## config.mk

```make
export PLATFORM = ihp-sg13g2
export DESIGN_NAME = hilo_muldiv_unit_flat
export DESIGN_NICKNAME = d
export VERILOG_FILES = /design/src/rtl/hilo_muldiv_unit_pkg.sv /design/src/rtl/hilo_muldiv_unit_if.sv /design/src/rtl/hilo_muldiv_unit_core.sv /design/src/rtl/hilo_muldiv_unit.sv /design/src/flat_wrapper.sv
export SDC_FILE = /design/constraint.sdc
export NUM_CORES = 1
export LEC_CHECK = 0
export BUFFER_PORTS_ARGS = -buffer_cell sg13g2_buf_2
export CORE_ASPECT_RATIO = 0.6
export CORE_MARGIN = 35
export CORE_UTILIZATION = 55
export DETAILED_ROUTE_END_ITERATION = 10
export HOLD_SLACK_MARGIN = 0.15
export PLACE_DENSITY = 0.73
export SETUP_SLACK_MARGIN = 0.2
export SLEW_MARGIN = 30
export SYNTH_ARGS = -nofsm -noshare
export SYNTH_HDL_FRONTEND = slang
export SYNTH_SLANG_ARGS = --single-unit
```

## constraint.sdc

```tcl
create_clock -name Clk -period 9.7 [get_ports Clk]
set_input_delay 2.425 -clock Clk [delete_from_list [all_inputs] [get_ports Clk]]
set_output_delay 2.425 -clock Clk [all_outputs]
set_load 0.005 [all_outputs]
```

## src/rtl/hilo_muldiv_unit_pkg.sv

```systemverilog
// Shared op codes, FSM states and op-class helpers for the HI/LO
// multiply/divide unit.
package hilo_pkg;

    typedef enum logic [3:0] {
        OP_NONE  = 4'd0,
        OP_MULT  = 4'd1,
        OP_MULTU = 4'd2,
        OP_DIV   = 4'd3,
        OP_DIVU  = 4'd4,
        OP_MADD  = 4'd5,
        OP_MSUB  = 4'd6,
        OP_MTHI  = 4'd7,
        OP_MTLO  = 4'd8,
        OP_MFHI  = 4'd9,
        OP_MFLO  = 4'd10
    } op_e;

    typedef enum logic [1:0] {
        IDLE = 2'd0,
        MUL  = 2'd1,
        DIV  = 2'd2,
        FIX  = 2'd3
    } state_e;

    function automatic logic is_mul_op(input logic [3:0] op);
        return op == OP_MULT || op == OP_MULTU ||
               op == OP_MADD || op == OP_MSUB;
    endfunction

    function automatic logic is_div_op(input logic [3:0] op);
        return op == OP_DIV || op == OP_DIVU;
    endfunction

    function automatic logic is_signed_op(input logic [3:0] op);
        return op == OP_MULT || op == OP_DIV ||
               op == OP_MADD || op == OP_MSUB;
    endfunction

endpackage

```

## src/rtl/hilo_muldiv_unit_if.sv

```systemverilog
// Request/response bundle between the EX stage and the HI/LO unit.
interface hilo_muldiv_unit_if #(
    parameter int WIDTH = 32
);
    logic             Valid;
    logic [3:0]       Op;
    logic [WIDTH-1:0] A;
    logic [WIDTH-1:0] B;
    logic             Flush;
    logic             Stall;
    logic             Busy;
    logic [WIDTH-1:0] ReadData;
    logic             ReadValid;
    logic [WIDTH-1:0] Hi;
    logic [WIDTH-1:0] Lo;
    logic             Done;

    modport master (
        output Valid, Op, A, B, Flush,
        input  Stall, Busy, ReadData, ReadValid,
        input  Hi, Lo, Done
    );

    modport slave (
        input  Valid, Op, A, B, Flush,
        output Stall, Busy, ReadData, ReadValid,
        output Hi, Lo, Done
    );
endinterface

```

## src/rtl/hilo_muldiv_unit_core.sv

```systemverilog
// One-bit-per-step datapath: right-shift shift-add multiply or
// restoring divide on unsigned magnitudes.
module hilo_iter_core #(
    parameter int WIDTH = 32
) (
    input  logic             clk,
    input  logic             rst_n,
    input  logic             load,
    input  logic             step,
    input  logic             is_div,
    input  logic [WIDTH-1:0] a,
    input  logic [WIDTH-1:0] b,
    output logic [WIDTH-1:0] hi,
    output logic [WIDTH-1:0] lo
);
    logic [WIDTH-1:0] m_q;
    logic [WIDTH:0]   sum;
    logic [WIDTH:0]   shifted;
    logic [WIDTH-1:0] diff;
    logic             ge;

    // lo holds multiplier (mul) or dividend/quotient (div); m_q the other operand
    always_comb begin
        sum     = {1'b0, hi} + (lo[0] ? {1'b0, m_q} : '0);
        shifted = {hi, lo[WIDTH-1]};
        ge      = shifted >= {1'b0, m_q};
        diff    = shifted[WIDTH-1:0] - m_q;
    end

    always_ff @(posedge clk or negedge rst_n) begin
        if (!rst_n) begin
            hi  <= '0;
            lo  <= '0;
            m_q <= '0;
        end else if (load) begin
            hi  <= '0;
            lo  <= a;
            m_q <= b;
        end else if (step) begin
            if (is_div) begin
                hi <= ge ? diff : shifted[WIDTH-1:0];
                lo <= {lo[WIDTH-2:0], ge};
            end else begin
                hi <= sum[WIDTH:1];
                lo <= {sum[0], lo[WIDTH-1:1]};
            end
        end
    end
endmodule

```

## src/rtl/hilo_muldiv_unit.sv

```systemverilog
// HI/LO owner: hazard stall, MT*/MF* moves, and the FSM that sequences
// the iterative multiply/divide core and writes back in FIX.
module hilo_muldiv_unit
    import hilo_pkg::*;
#(
    parameter int WIDTH = 32,
    parameter int CNT_W = $clog2(WIDTH)
) (
    input logic              Clk,
    input logic              Rst_n,
    hilo_muldiv_unit_if.slave bus
);
    state_e             state_q, state_d;
    logic [CNT_W-1:0]   cnt_q, cnt_d;
    logic [3:0]         op_q;
    logic               neg_q, rneg_q, dz_q;
    logic [WIDTH-1:0]   hi_q, lo_q;
    logic               done_q;
    logic               accept, load, step, write;
    logic               sgn;
    logic [WIDTH-1:0]   a_mag, b_mag;
    logic [WIDTH-1:0]   core_hi, core_lo;
    logic [WIDTH-1:0]   quo, rem;
    logic [2*WIDTH-1:0] prod, res;

    assign bus.Stall = bus.Valid && state_q != IDLE;
    assign accept    = bus.Valid && !bus.Stall;
    assign bus.Busy  = state_q != IDLE;
    assign bus.Hi    = hi_q;
    assign bus.Lo    = lo_q;
    assign bus.Done  = done_q;

    assign bus.ReadValid = accept &&
        (bus.Op == OP_MFHI || bus.Op == OP_MFLO);
    assign bus.ReadData  = !bus.ReadValid ? '0 :
        (bus.Op == OP_MFHI ? hi_q : lo_q);

    assign sgn   = is_signed_op(bus.Op);
    assign a_mag = (sgn && bus.A[WIDTH-1]) ? -bus.A : bus.A;
    assign b_mag = (sgn && bus.B[WIDTH-1]) ? -bus.B : bus.B;

    hilo_iter_core #(.WIDTH(WIDTH)) u_core (
        .clk    (Clk),
        .rst_n  (Rst_n),
        .load   (load),
        .step   (step),
        .is_div (state_q == DIV),
        .a      (a_mag),
        .b      (b_mag),
        .hi     (core_hi),
        .lo     (core_lo)
    );

    always_comb begin
        state_d = state_q;
        cnt_d   = cnt_q;
        load    = 1'b0;
        step    = 1'b0;
        write   = 1'b0;
        if (bus.Flush) begin
            state_d = IDLE;
        end else begin
            unique case (state_q)
                IDLE: begin
                    if (accept && is_mul_op(bus.Op)) begin
                        load    = 1'b1;
                        cnt_d   = CNT_W'(WIDTH - 1);
                        state_d = MUL;
                    end else if (accept && is_div_op(bus.Op)) begin
                        load    = 1'b1;
                        cnt_d   = CNT_W'(WIDTH - 1);
                        state_d = DIV;
                    end
                end
                MUL, DIV: begin
                    step = 1'b1;
                    if (cnt_q == '0) state_d = FIX;
                    else             cnt_d   = cnt_q - 1'b1;
                end
                FIX: begin
                    write   = 1'b1;
                    state_d = IDLE;
                end
                default: state_d = IDLE;
            endcase
        end
    end

    // Remainder follows the dividend sign, which also makes B=0 give Hi=A
    always_comb begin
        prod = {core_hi, core_lo};
        if (neg_q) prod = -prod;
        quo  = neg_q ? -core_lo : core_lo;
        rem  = rneg_q ? -core_hi : core_hi;
        unique case (op_q)
            OP_MADD: res = {hi_q, lo_q} + prod;
            OP_MSUB: res = {hi_q, lo_q} - prod;
            OP_DIV, OP_DIVU: res = {rem, dz_q ? '1 : quo};
            default: res = prod;
        endcase
    end

    always_ff @(posedge Clk or negedge Rst_n) begin
        if (!Rst_n) begin
            state_q <= IDLE;
            cnt_q   <= '0;
            op_q    <= '0;
            neg_q   <= 1'b0;
            rneg_q  <= 1'b0;
            dz_q    <= 1'b0;
            hi_q    <= '0;
            lo_q    <= '0;
            done_q  <= 1'b0;
        end else begin
            state_q <= state_d;
            cnt_q   <= cnt_d;
            done_q  <= write;
            if (load) begin
                op_q   <= bus.Op;
                neg_q  <= sgn && (bus.A[WIDTH-1] ^ bus.B[WIDTH-1]);
                rneg_q <= sgn && bus.A[WIDTH-1];
                dz_q   <= bus.B == '0;
            end
            if (write) begin
                {hi_q, lo_q} <= res;
            end else if (accept && !bus.Flush) begin
                if (bus.Op == OP_MTHI) hi_q <= bus.A;
                if (bus.Op == OP_MTLO) lo_q <= bus.A;
            end
        end
    end
endmodule

```

## src/flat_wrapper.sv

```systemverilog
// flat-port wrapper written by rule: the top's interface ports become plain ports
module hilo_muldiv_unit_flat import hilo_pkg::*;
#(
    parameter int WIDTH = 32,
    parameter int CNT_W = $clog2(WIDTH)
)
  (Clk, Rst_n, bus_Valid, bus_Op, bus_A, bus_B, bus_Flush, bus_Stall, bus_Busy, bus_ReadData, bus_ReadValid, bus_Hi, bus_Lo, bus_Done);
  hilo_muldiv_unit_if #(.WIDTH(WIDTH)) bus_i ();
  input logic Clk;
  input logic Rst_n;
  input wire logic [$bits(bus_i.Valid)-1:0] bus_Valid;
  input wire logic [$bits(bus_i.Op)-1:0] bus_Op;
  input wire logic [$bits(bus_i.A)-1:0] bus_A;
  input wire logic [$bits(bus_i.B)-1:0] bus_B;
  input wire logic [$bits(bus_i.Flush)-1:0] bus_Flush;
  output wire logic [$bits(bus_i.Stall)-1:0] bus_Stall;
  output wire logic [$bits(bus_i.Busy)-1:0] bus_Busy;
  output wire logic [$bits(bus_i.ReadData)-1:0] bus_ReadData;
  output wire logic [$bits(bus_i.ReadValid)-1:0] bus_ReadValid;
  output wire logic [$bits(bus_i.Hi)-1:0] bus_Hi;
  output wire logic [$bits(bus_i.Lo)-1:0] bus_Lo;
  output wire logic [$bits(bus_i.Done)-1:0] bus_Done;
  assign bus_i.Valid = bus_Valid;
  assign bus_i.Op = bus_Op;
  assign bus_i.A = bus_A;
  assign bus_i.B = bus_B;
  assign bus_i.Flush = bus_Flush;
  assign bus_Stall = bus_i.Stall;
  assign bus_Busy = bus_i.Busy;
  assign bus_ReadData = bus_i.ReadData;
  assign bus_ReadValid = bus_i.ReadValid;
  assign bus_Hi = bus_i.Hi;
  assign bus_Lo = bus_i.Lo;
  assign bus_Done = bus_i.Done;
  hilo_muldiv_unit #(.WIDTH(WIDTH), .CNT_W(CNT_W)) u_core (.Clk(Clk), .Rst_n(Rst_n), .bus(bus_i));
endmodule
```

---- Word level (Yosys, flattened, before mapping) ----
Index checks and enable logic that the tools add are counted.
cells by class
  reduce and logical (&&, ||, !) cells .... 34
  add/subtract/negate cells ............... 10
  multiplexer cells ....................... 40
  $lt $le $gt $ge ......................... 1
  eq/ne operators ......................... 21
  bitwise operators ....................... 2
operators by type and width
  operator                                                         count
  32-bit 2-to-1 mux                                                21
  64-bit one-hot mux with 3 select lines                           1
  32-bit negation                                                  4
  64-bit adder                                                     1
  64-bit 2-to-1 mux                                                1
  64-bit negation                                                  1
  64-bit subtractor                                                1
  32-bit by 33-bit adder with 33-bit output                        1
  33-bit by 32-bit >= comparator with 1-bit output                 1
  32-bit zero test                                                 1
  32-bit subtractor                                                1
  4-bit by 3-bit == test with 1-bit output, second input constant  7
  5-bit 2-to-1 mux                                                 3
  4-bit by 2-bit == test with 1-bit output, second input constant  3
  4-bit == test, second input constant                             3
  2-bit nonzero test                                               6
  5-bit one-hot mux with 2 select lines                            1
  1-bit logical AND                                                9
  1-bit logical OR                                                 8
  1-bit 2-to-1 mux                                                 8
  2-bit 2-to-1 mux                                                 4
  2-bit one-hot mux with 3 select lines                            1
  2-bit AND reduction                                              3
  5-bit zero test                                                  1
  other kinds (14)                                                 17
word-level totals
  word-level logic and storage cells ...... 120
  bits in registers ....................... 175
  input bits .............................. 72
  output and inout bits ................... 100

---- Longest topological paths before layout ----
Gate-level depths: netlist (run 1).
  word-level depth ........................ 10
  gate-level depth with buffers ........... 32
  gate-level depth less buffers ........... 24

---- Cells and area by module ----
From an unflattened synthesis (run 1), not the netlist that was laid out.
second synthesis, totals
  cell total of the unflattened synthesis .. 3,998
  area, all modules ....................... 45,567.5 um2
modules (own cells, without submodules)
  module            area each (um2)  instances  cells each
  hilo_muldiv_unit  27,798.5         1          2,555
  hilo_iter_core    17,769.1         1          1,443

---- Worst setup path after synthesis (run 1) ----
OpenSTA, ideal clock, no wires.
  path kind ............................... input-to-output
  start ................................... in bus_Op[0]
  end ..................................... out bus_ReadData[24]
  stages on the path ...................... 7
  required time ........................... 7,275 ps
  arrival time ............................ 3,140 ps
  path buffers ............................ 3
  setup slack ............................. 4,135 ps
  cell sequence ........................... buf_1 -> inv_1 -> nor4_1 -> buf_1 -> buf_1 -> nand2_1 -> a21oi_1
on the way
  longest elaborated chain between the ends .. 4
  elaborated cells between the ends (all ways) .. 6
  classes of those cells .................. eq/ne: 2; mux: 2; reduce/logical: 2
ends and longest elaborated chain
  item                                     RTL line                                        text
  start, declared                          flat_wrapper.sv:12                              input wire logic [$bits(bus_i.Op)-1:0] bus_Op;
  4-bit == test, on equally long branches  hilo_muldiv_unit.sv:34, hilo_muldiv_unit.sv:36
  1-bit logical OR                         hilo_muldiv_unit.sv:34                          (bus.Op == OP_MFHI || bus.Op == OP_MFLO);
  1-bit logical AND                        hilo_muldiv_unit.sv:33                          assign bus.ReadValid = accept &&
  32-bit 2-to-1 mux *                      hilo_muldiv_unit.sv:35                          assign bus.ReadData = !bus.ReadValid ? '0 :
  end, declared                            flat_wrapper.sv:18                              output wire logic [$bits(bus_i.ReadData)-1:0] bus_ReadData;
Mark *: on every way between the ends. The rest lies on a longest branch, timed or not.

---- Worst setup path in the final report (run 1) ----
  start ................................... in bus_Op[0]
  end ..................................... out bus_ReadData[22]
Same word-level chain as after synthesis.

==> results of run 1 <==
==> layout make-up <==
class,instances,area [um2],share of cell area (%)
clock inverters,15,81.6,0.184
clock buffers,49,2220,5.01
inverters,139,758,1.71
multi-input cells,2880,28700,64.7
flip-flops and latches,175,8570,19.3
repair buffers,511,4020,9.06
==> cells by family after synthesis <==
kind of cell / Yosys count
AO/OA/AOI/OAI: 990
XOR/XNOR: 399
multiplexers: 47
AND/OR/NAND/NOR: 1444
flip-flops: 175
buffers and inverters: 624
==> cell usage after synthesis <==
library cell / n
or3_1: 18
or2_1: 41
and2_1: 59
nand3b_1: 20
inv_2: 1
and3_1: 13
dfrbpq_1: 175
nand2b_1: 101
inv_1: 138
nor2b_2: 2
nor2b_1: 40
nor2_2: 3
buf_8: 7
a22oi_1: 128
or3_2: 1
xnor2_1: 310
mux2_1: 47
nor2_1: 313
and4_1: 13
a21oi_2: 4
nor3_2: 6
a221oi_1: 81
a21o_1: 51
xor2_1: 89
or4_1: 11
nand4_1: 35
nor3_1: 117
o21ai_1: 437
nor4_1: 32
buf_1: 417
buf_2: 44
nand2_2: 2
buf_4: 17
nand2_1: 492
a21oi_1: 289
nor4_2: 5
nand3_1: 120
==> flip-flops by register name, summed over array words and instances (netlist names) <==
signal             flops
u_core.bus.Done        1
u_core.bus.Hi         32
u_core.bus.Lo         32
u_core.cnt_q           5
u_core.dz_q            1
u_core.neg_q           1
u_core.op_q            4
u_core.rneg_q          1
u_core.state_q         2
u_core.u_core.hi      32
u_core.u_core.lo      32
u_core.u_core.m_q     32
==> per-layer routing <==
metal | track usage, % | up-vias | wire [um]
Metal4 | 0.642 | 72 | 7840
Metal3 | 23.2 | 1352 | 61200
Metal2 | 26.1 | 12214 | 51200
Metal5 | 0.298 | - | 1160
Metal1 | - | 12670 | -
==> metrics by stage <==
step | worst slack, ns | utilization, %
6_report | 3.39 | 59.9
5_1_grt | 3.21 | 59.9
3_3_place_gp | 2.75 | 56.8
3_5_place_dp | 2.70 | 56.8
2_1_floorplan | 4.14 | -
4_1_cts | 2.70 | 59.9
==> how the worst max path moves through the flow <==
stage                                   to  slack, ns  cells past startpoint
final                     bus_ReadData[22]       3.39                      7
after global routing      bus_ReadData[22]       3.21                      7
after CTS                 bus_ReadData[22]       2.70                      7
after detailed placement  bus_ReadData[22]       2.70                      7
after global placement    bus_ReadData[22]       2.75                      7
after floorplan           bus_ReadData[24]       4.14                      7
==> worst reg2reg max path, stage delays in order (launching register included) <==
cell and delay, ns:
dfrbpq_1 0.26, nor2b_2 0.27, nand3_1 0.26, buf_1 0.22, nand2_1 0.22, buf_1 0.25, buf_1 0.24, buf_1 0.23
nor2_1 0.11, mux2_1 0.13, a221oi_1 0.18, o21ai_1 0.09, a221oi_1 0.31, nand2_1 0.21, nand4_1 0.15, nand3_1 0.14
a221oi_1 0.40, o21ai_1 0.22, a22oi_1 0.16, o21ai_1 0.19, a221oi_1 0.26, or3_2 0.21, a21oi_2 0.07, o21ai_1 0.15
a221oi_1 0.14, o21ai_1 0.13, and4_1 0.17, a21o_1 0.10
==> layout by cell type, fill, tap and decap left out, types with 6 or more instances in the layout <==
cell,synthesis,layout
a21o_1,51,51
a21oi_1,289,289
a221oi_1,81,81
a22oi_1,128,128
and2_1,59,59
and3_1,13,13
and4_1,13,13
buf_1,417,340
buf_16,0,49
buf_2,44,171
dfrbpq_1,175,175
inv_1,138,153
mux2_1,47,47
nand2_1,492,492
nand2b_1,101,101
nand3_1,120,120
nand3b_1,20,20
nand4_1,35,35
nor2_1,313,313
nor2b_1,40,40
nor3_1,117,117
nor3_2,6,6
nor4_1,32,31
nor4_2,5,6
o21ai_1,437,437
or2_1,41,41
or3_1,18,18
or4_1,11,11
xnor2_1,310,310
xor2_1,89,89
==> flow_metrics.py, run 1 <==
metrics = {
    "clock_tree": {
        "holdBufCountCts": 0,
        "postCtsSetupRepairBufs": 0,
        "cts_resized": 0,
        "htreeDepth": 5,
        "cts-root-buf": "buf_16",
        "cts_tree": "done",
        "clkTransAtPathRegs_ns": 0.02,
        "clkSinkCount": 175,
        "clock_path_buffers": 3,
        "clock_latency_ns": 0.30,
        "numCtsBuffers": 49,
    },
    "critical_path": {
        "required_ns": 7.28,
        "critPathTopFamily": "simple AND/OR/NAND/NOR gates",
        "reg2reg_depth": 27,
        "arrival_ns": 3.89,
        "cp-start-kind": "input pin",
        "cp_cell_sequence": "buf_2 -> inv_1 -> nor4_2 -> buf_1 -> nand2_1 -> a21oi_1 -> buf_2",
        "max_stage_delay_ns": 0.61,
        "worst-path-buf-inv": 4,
        "startpoint": "bus_Op[0]",
        "r2r_setup_slack_ns": 4.11,
        "end_kind": "primary output",
        "crit_top_cell": "buf_2",
        "cp_slowest_cell": "nor4_2",
        "reg2reg_to": "u_core.bus.Hi[31]",
        "critPathKind": "input pin to primary output",
        "cp_max_fo": 8,
        "r2r-start": "u_core.op_q[1]",
    },
    "run_status": {
        "violations": "max-fanout violations",
        "status": "finished, violations left",
    },
    "hold_path": {
        "min_to": "u_core.u_core.m_q[9]",
        "min_path_cells": 2,
        "min_path_type": "flip-flop to flip-flop",
        "hold_start": "u_core.u_core.m_q[9]",
    },
    "floorplanning": {
        "initial_core_util_pct": 56.6,
        "taps": 0,
        "io_pins": 172,
        "core_um2": 74000,
        "die_width_um": 426,
        "fp.dieH_um": 284,
        "dieArea_um2": 121000,
        "rows": 55,
    },
    "global_routing": {
        "grt_pass1_vias": 25331,
        "grtUsageTotal_pct": 12.5,
        "antenna_found_initial": 0,
        "grt_max_degree": 17,
        "grt_pass1_wl_um": 181000,
        "grt-ovfl-total": 0,
    },
    "finish": {
        "syn2layout_area_growth_pct": 5.96,
        "fillers": 4215,
        "fin_nets": 3828,
        "finalNonFillerCells": 3769,
        "diodes": 0,
        "stdcell_area_um2": 44400,
        "drive_gt1_share_pct": 6.50,
    },
    "synth": {
        "synth-simple-area-share_pct": 29.1,
        "synth_mux_area_share_pct": 2.04,
        "synth_xor_area_share_pct": 13.8,
        "synth_compound_area_share_pct": 23.5,
        "synth.net_count": 3751,
        "synth_cells": 3679,
        "yosys.cell_types.count": 37,
        "synth_top_area_cell": "dfrbpq_1",
        "synth_comb_area_leader": "simple AND/OR/NAND/NOR gates",
        "synthTopCellsByArea": "dfrbpq_1 20%, xnor2_1 11%, o21ai_1 9.5%",
        "ys_seq_area_share_pct": 20.5,
        "avgSynthCellArea_um2": 11.4,
        "synth.ff_latch_count": 175,
        "syn_area_um2": 41900,
        "synth_top_area_share_pct": 20.5,
        "ys.warnings.count": 1,
    },
    "place": {
        "io_buffers": 171,
        "place_inst": 3705,
        "hpwl_um": 99300,
        "place_congestion": 0.568,
        "placed_area_um2": 42100,
    },
    "detailed_routing": {
        "via_per_inst": 6.98,
        "drt_pre_antenna_iters": 5,
        "drtIter0Drc": 1828,
        "postRouteAntennaNets": 0,
        "route.detailed.drc": 0,
        "wirelength_um": 121000,
        "detail_route.wl_per_cell_um": 32.2,
        "vias": 26308,
    },
    "sta": {
        "finalSetupViolations": 0,
        "fin_setup_tns_ns": 0,
        "slew_headroom_pct": 61.4,
        "rsz0062_at_grt": "false",
        "fmax_ghz": 0.158,
        "skew_ns": 0.00920,
        "post-route-min-period_ns": 6.31,
        "drv_fanout": 1,
        "worst_slew_pin_slew_ns": 0.968,
        "slew_viol_final": 0,
        "finalHoldViolCount": 0,
        "whs_ns": 0.283,
        "period_share_pct": 65.1,
    },
    "run": {
        "maxCapViolations": 0,
    },
}
Power of run 1 is not shown: default switching activity piles up to over one toggle a cycle in this logic, so the estimate is an artifact.
==> run 2: changes to the inputs <==
--- a/config.mk
+++ b/config.mk
@@ -11,7 +11,7 @@
 export CORE_UTILIZATION = 55
 export DETAILED_ROUTE_END_ITERATION = 10
 export HOLD_SLACK_MARGIN = 0.15
-export PLACE_DENSITY = 0.73
+export PLACE_DENSITY = 0.76
 export SETUP_SLACK_MARGIN = 0.2
 export SLEW_MARGIN = 30
 export SYNTH_ARGS = -nofsm -noshare
==> constraint.sdc (replaced) <==
create_clock -name Clk -period 5.8 [get_ports Clk]
set_input_delay 1.45 -clock Clk [delete_from_list [all_inputs] [get_ports Clk]]
set_output_delay 1.45 -clock Clk [all_outputs]
set_load 0.005 [all_outputs]
==> flow_metrics.py, run 2 (synthesized netlist as in run 1, its figures left out) <==
metrics = {
    "hold_path": {
        "min_to": "u_core.u_core.m_q[6]",
        "min_path_cells": 2,
        "min_path_type": "flip-flop to flip-flop",
        "hold_start": "u_core.u_core.m_q[6]",
    },
    "place": {
        "place_inst": 3709,
        "hpwl_um": 97800,
        "io_buffers": 171,
        "place_congestion": 0.577,
        "dp_slack_ns": 0.605,
    },
    "sta": {
        "finalWorstSetupSlack_ns": 0.586,
        "rsz0062_at_grt": "false",
        "fin_setup_tns_ns": 0,
        "finalHoldViolCount": 0,
        "skew_ns": 0.0105,
        "finalSetupViolations": 0,
        "whs_ns": 0.283,
        "slew_viol_final": 0,
        "period_share_pct": 89.9,
        "slew_headroom_pct": 71.4,
        "worst_slew_pin_slew_ns": 0.717,
        "post-route-min-period_ns": 5.21,
        "fmax_ghz": 0.192,
        "drv_fanout": 1,
    },
    "global_routing": {
        "grt_pass1_vias": 25295,
        "grt_pass1_wl_um": 178000,
        "grtUsageTotal_pct": 12.4,
        "antenna_found_initial": 0,
        "grt_max_degree": 17,
        "grt-ovfl-total": 0,
    },
    "critical_path": {
        "cp_max_fo": 8,
        "end_kind": "flip-flop",
        "r2r_setup_slack_ns": 0.59,
        "reg2reg_to": "u_core.bus.Hi[31]",
        "required_ns": 5.98,
        "cp-start-kind": "flip-flop",
        "arrival_ns": 5.40,
        "r2r-start": "u_core.op_q[1]",
        "reg2reg_depth": 26,
        "critPathKind": "flip-flop to flip-flop",
    },
    "finish": {
        "layout.cells.most_common_list": "492 x nand2_1, 437 x o21ai_1, 341 x buf_1",
        "drive_gt1_share_pct": 6.55,
        "multi_input_area_um2": 28700,
        "finalNonFillerCells": 3773,
        "syn2layout_area_growth_pct": 6.03,
        "final_common_cell": "nand2_1",
        "diodes": 0,
        "regArea_um2": 8570,
        "fin_nets": 3832,
        "fillers": 4226,
    },
    "run": {
        "maxCapViolations": 0,
    },
    "clock_tree": {
        "holdBufCountCts": 0,
        "clock_path_buffers": 3,
        "clkSinkCount": 175,
        "postCtsSetupRepairBufs": 0,
        "cts_resized": 0,
        "clkTransAtPathRegs_ns": 0.02,
        "clock_latency_ns": 0.30,
        "numCtsBuffers": 49,
        "htreeDepth": 5,
        "cts-root-buf": "buf_16",
        "cts_tree": "done",
    },
    "floorplanning": {
        "die_width_um": 426,
        "taps": 0,
        "rows": 55,
        "core_um2": 74000,
        "io_pins": 172,
        "dieArea_um2": 121000,
        "fp.dieH_um": 284,
        "initial_core_util_pct": 56.6,
    },
    "detailed_routing": {
        "detail_route.wl_per_cell_um": 31.9,
        "via_per_inst": 6.94,
        "route.detailed.drc": 0,
        "drt_pre_antenna_iters": 5,
        "drtIter0Drc": 1762,
        "postRouteAntennaNets": 0,
        "wirelength_um": 120000,
        "vias": 26193,
    },
    "run_status": {
        "status": "finished, violations left",
        "violations": "max-fanout violations",
    },
}
==> run 2: cell count changes in the layout (fill, tap and decap cells not counted), sizes merged <==
cell / delta
buf: +4
==> run 2: critical path: stages (launching register included) <==
cell and delay, ns:
dfrbpq_1 0.26, nor2b_2 0.29, nand3_1 0.37, buf_1 0.21, nand2_1 0.24, buf_1 0.19
buf_1 0.20, nor2_1 0.10, mux2_1 0.13, a221oi_1 0.20, o21ai_1 0.10, a221oi_1 0.33
nand2_1 0.15, nand4_1 0.10, nand3_1 0.13, a221oi_1 0.34, o21ai_1 0.18, a22oi_1 0.16
o21ai_1 0.19, a221oi_1 0.27, or3_2 0.21, a21oi_2 0.07, o21ai_1 0.15, a221oi_1 0.14
o21ai_1 0.12, and4_1 0.17, a21o_1 0.10
==> run 2: worst max path at each step <==
stage | depth (start not counted) | to | slack [ns] | startpoint
finish | 26 | u_core.bus.Hi[31] | 0.59 | u_core.op_q[1]
global route | 26 | u_core.bus.Hi[31] | 0.40 | u_core.op_q[1]
CTS | 26 | u_core.bus.Hi[31] | 0.87 | u_core.op_q[1]
detailed placement | 25 | u_core.u_core.lo[30] | 0.61 | bus_A[3]
global placement | 25 | u_core.u_core.lo[30] | 0.69 | bus_A[3]
floorplan | 26 | u_core.u_core.lo[30] | 1.41 | bus_A[2]
==> run 2: per-stage QoR <==
step | instance area (um2) | util, %
3_3_place_gp | 42100 | 56.9
5_1_grt | 44400 | 60.0
3_5_place_dp | 42100 | 56.9
2_1_floorplan | 41900 | -
4_1_cts | 44400 | 60.0
6_report | 44400 | 60.0
==> run 2: routing by layer <==
metal | GRT usage [%] | vias to the layer above | routed length (um)
Metal1 | - | 12661 | -
Metal2 | 24.7 | 12293 | 48900
Metal4 | 0.392 | 103 | 6770
Metal5 | 0.284 | - | 1270
Metal3 | 24.1 | 1136 | 63200
==> run 2: cell type report <==
class                   instances  area share (%)
flip-flops and latches        175            19.3
clock inverters                15           0.184
clock buffers                  49            5.01
multi-input cells            2880            64.7
repair buffers                515            9.14
inverters                     139            1.71
Power of run 2 is left out for the same reason.
==> run 3: changes to the inputs <==
--- a/config.mk
+++ b/config.mk
@@ -6,12 +6,14 @@
 export NUM_CORES = 1
 export LEC_CHECK = 0
 export BUFFER_PORTS_ARGS = -buffer_cell sg13g2_buf_2
+export CELL_PAD_IN_SITES_DETAIL_PLACEMENT = 1
+export CELL_PAD_IN_SITES_GLOBAL_PLACEMENT = 1
 export CORE_ASPECT_RATIO = 0.6
 export CORE_MARGIN = 35
-export CORE_UTILIZATION = 55
+export CORE_UTILIZATION = 30
 export DETAILED_ROUTE_END_ITERATION = 10
 export HOLD_SLACK_MARGIN = 0.15
-export PLACE_DENSITY = 0.76
+export PLACE_DENSITY_LB_ADDON = 0.1
 export SETUP_SLACK_MARGIN = 0.2
 export SLEW_MARGIN = 30
 export SYNTH_ARGS = -nofsm -noshare
==> flow_metrics.py, run 3 (synthesized netlist as in run 1, its figures left out) <==
metrics = {
    "run_status": {
        "status": "finished, violations left",
        "violations": "max-fanout violations",
    },
    "run": {
        "maxCapViolations": 0,
    },
    "place": {
        "dp_slack_ns": 0.384,
        "place_congestion": 0.526,
        "placed_area_um2": 42400,
        "io_buffers": 171,
        "hpwl_um": 128000,
    },
    "clock_tree": {
        "numCtsBuffers": 49,
        "cts_resized": 0,
        "cts_tree": "done",
        "clkSinkCount": 175,
        "clkTransAtPathRegs_ns": 0.02,
        "clock_latency_ns": 0.32,
        "postCtsSetupRepairBufs": 0,
        "cts-root-buf": "buf_16",
        "htreeDepth": 5,
        "holdBufCountCts": 0,
        "clock_path_buffers": 3,
    },
    "sta": {
        "skew_ns": 0.00865,
        "rsz0062_at_grt": "false",
        "slew_headroom_pct": 67.8,
        "period_share_pct": 88.5,
        "finalWorstSetupSlack_ns": 0.667,
        "drv_fanout": 1,
        "finalHoldViolCount": 0,
        "slew_viol_final": 0,
        "fmax_ghz": 0.195,
        "worst_slew_pin_slew_ns": 0.807,
        "fin_setup_tns_ns": 0,
        "post-route-min-period_ns": 5.13,
        "whs_ns": 0.290,
        "finalSetupViolations": 0,
    },
    "detailed_routing": {
        "via_per_inst": 6.71,
        "detail_route.wl_per_cell_um": 40.3,
        "postRouteAntennaNets": 0,
        "drtIter0Drc": 1166,
        "vias": 25540,
        "route.detailed.drc": 0,
        "drt_pre_antenna_iters": 5,
        "wirelength_um": 154000,
    },
    "hold_path": {
        "min_path_type": "flip-flop to flip-flop",
    },
    "critical_path": {
        "arrival_ns": 5.30,
        "end_kind": "flip-flop",
        "cp_max_fo": 3,
        "cp-start-kind": "input pin",
        "critPathKind": "input pin to flip-flop",
        "required_ns": 5.97,
    },
    "finish": {
        "layout.cells.most_common_list": "492 x nand2_1, 437 x o21ai_1, 365 x buf_1",
        "final_common_cell": "nand2_1",
        "drive_gt1_share_pct": 6.75,
        "stdcell_area_um2": 44700,
        "syn2layout_area_growth_pct": 6.70,
        "regArea_um2": 8570,
        "fillers": 10499,
        "multi_input_area_um2": 28700,
        "fin_nets": 3866,
        "diodes": 0,
    },
    "global_routing": {
        "grt_max_degree": 17,
        "grt_pass1_wl_um": 219000,
        "grtUsageTotal_pct": 9.74,
        "grt_pass1_vias": 27156,
        "grt-ovfl-total": 0,
        "antenna_found_initial": 0,
    },
    "floorplanning": {
        "io_pins": 172,
        "dieArea_um2": 199000,
        "core_um2": 137000,
        "die_width_um": 552,
        "fp.dieH_um": 359,
        "rows": 75,
        "initial_core_util_pct": 30.7,
        "taps": 0,
    },
}
==> run 3: cell count changes in the layout (fill, tap and decap cells not counted) <==
| cell | delta |
|---|---|
| buf_1 | +24 |
| buf_2 | +7 |
| buf_4 | +3 |
==> run 3: area by class of cell <==
type                    count  area share, %
clock buffers              49           4.97
repair buffers            549           9.71
flip-flops and latches    175           19.2
multi-input cells        2880           64.2
inverters                 139           1.70
clock inverters            15          0.183
==> run 3: metrics by stage <==
stage	std cells	util [%]
after floorplan	3679	-
after global placement	3743	31.0
after global routing	3807	32.7
after CTS	3807	32.7
after detailed placement	3743	31.0
final	3807	32.7
==> run 3: worst max-delay path, stage by stage <==
cell	delay, ns
buf_2	0.07
nor3_1	0.27
buf_1	0.16
nor2b_1	0.12
nor2b_1	0.14
nor2b_1	0.14
nor2b_1	0.14
nand2b_1	0.13
nor3_1	0.17
nand2b_1	0.15
nor3_1	0.21
nand2b_1	0.18
nor3_1	0.18
nand2b_1	0.18
nor3_1	0.15
nand2b_1	0.16
nor3_1	0.17
nand2b_1	0.14
nor3_1	0.14
nand2b_1	0.13
nor3_1	0.15
nand2b_1	0.14
nor3_1	0.16
nand2b_1	0.11
nand3_1	0.08
o21ai_1	0.06
==> run 3: path summary, 6_finish.rpt <==
| path | from | to | slack, ns | cells after the start |
|---|---|---|---|---|
| worst max-delay path | bus_B[1] | u_core.u_core.m_q[31] | 0.67 | 26 |
| worst min-delay path | u_core.u_core.m_q[6] | u_core.u_core.m_q[6] | 0.29 | 2 |
| worst max register to register | u_core.op_q[1] | u_core.bus.Hi[31] | 0.73 | 26 |
| worst min register to register | u_core.u_core.m_q[6] | u_core.u_core.m_q[6] | 0.29 | 2 |
| max in group asynchronous | Rst_n | u_core.u_core.m_q[12] | 3.03 | 6 |
| min in group asynchronous | Rst_n | u_core.bus.Lo[19] | 1.47 | 1 |
==> run 3: layer usage <==
| metal | routed length (um) | GRT usage (%) | vias up |
|---|---|---|---|
| Metal1 | - | - | 12727 |
| Metal4 | 2460 | 0.148 | 11 |
| Metal5 | 276 | 0.0609 | - |
| Metal3 | 86000 | 20.1 | 381 |
| Metal2 | 64800 | 18.4 | 12421 |
Power of run 3 is left out for the same reason.
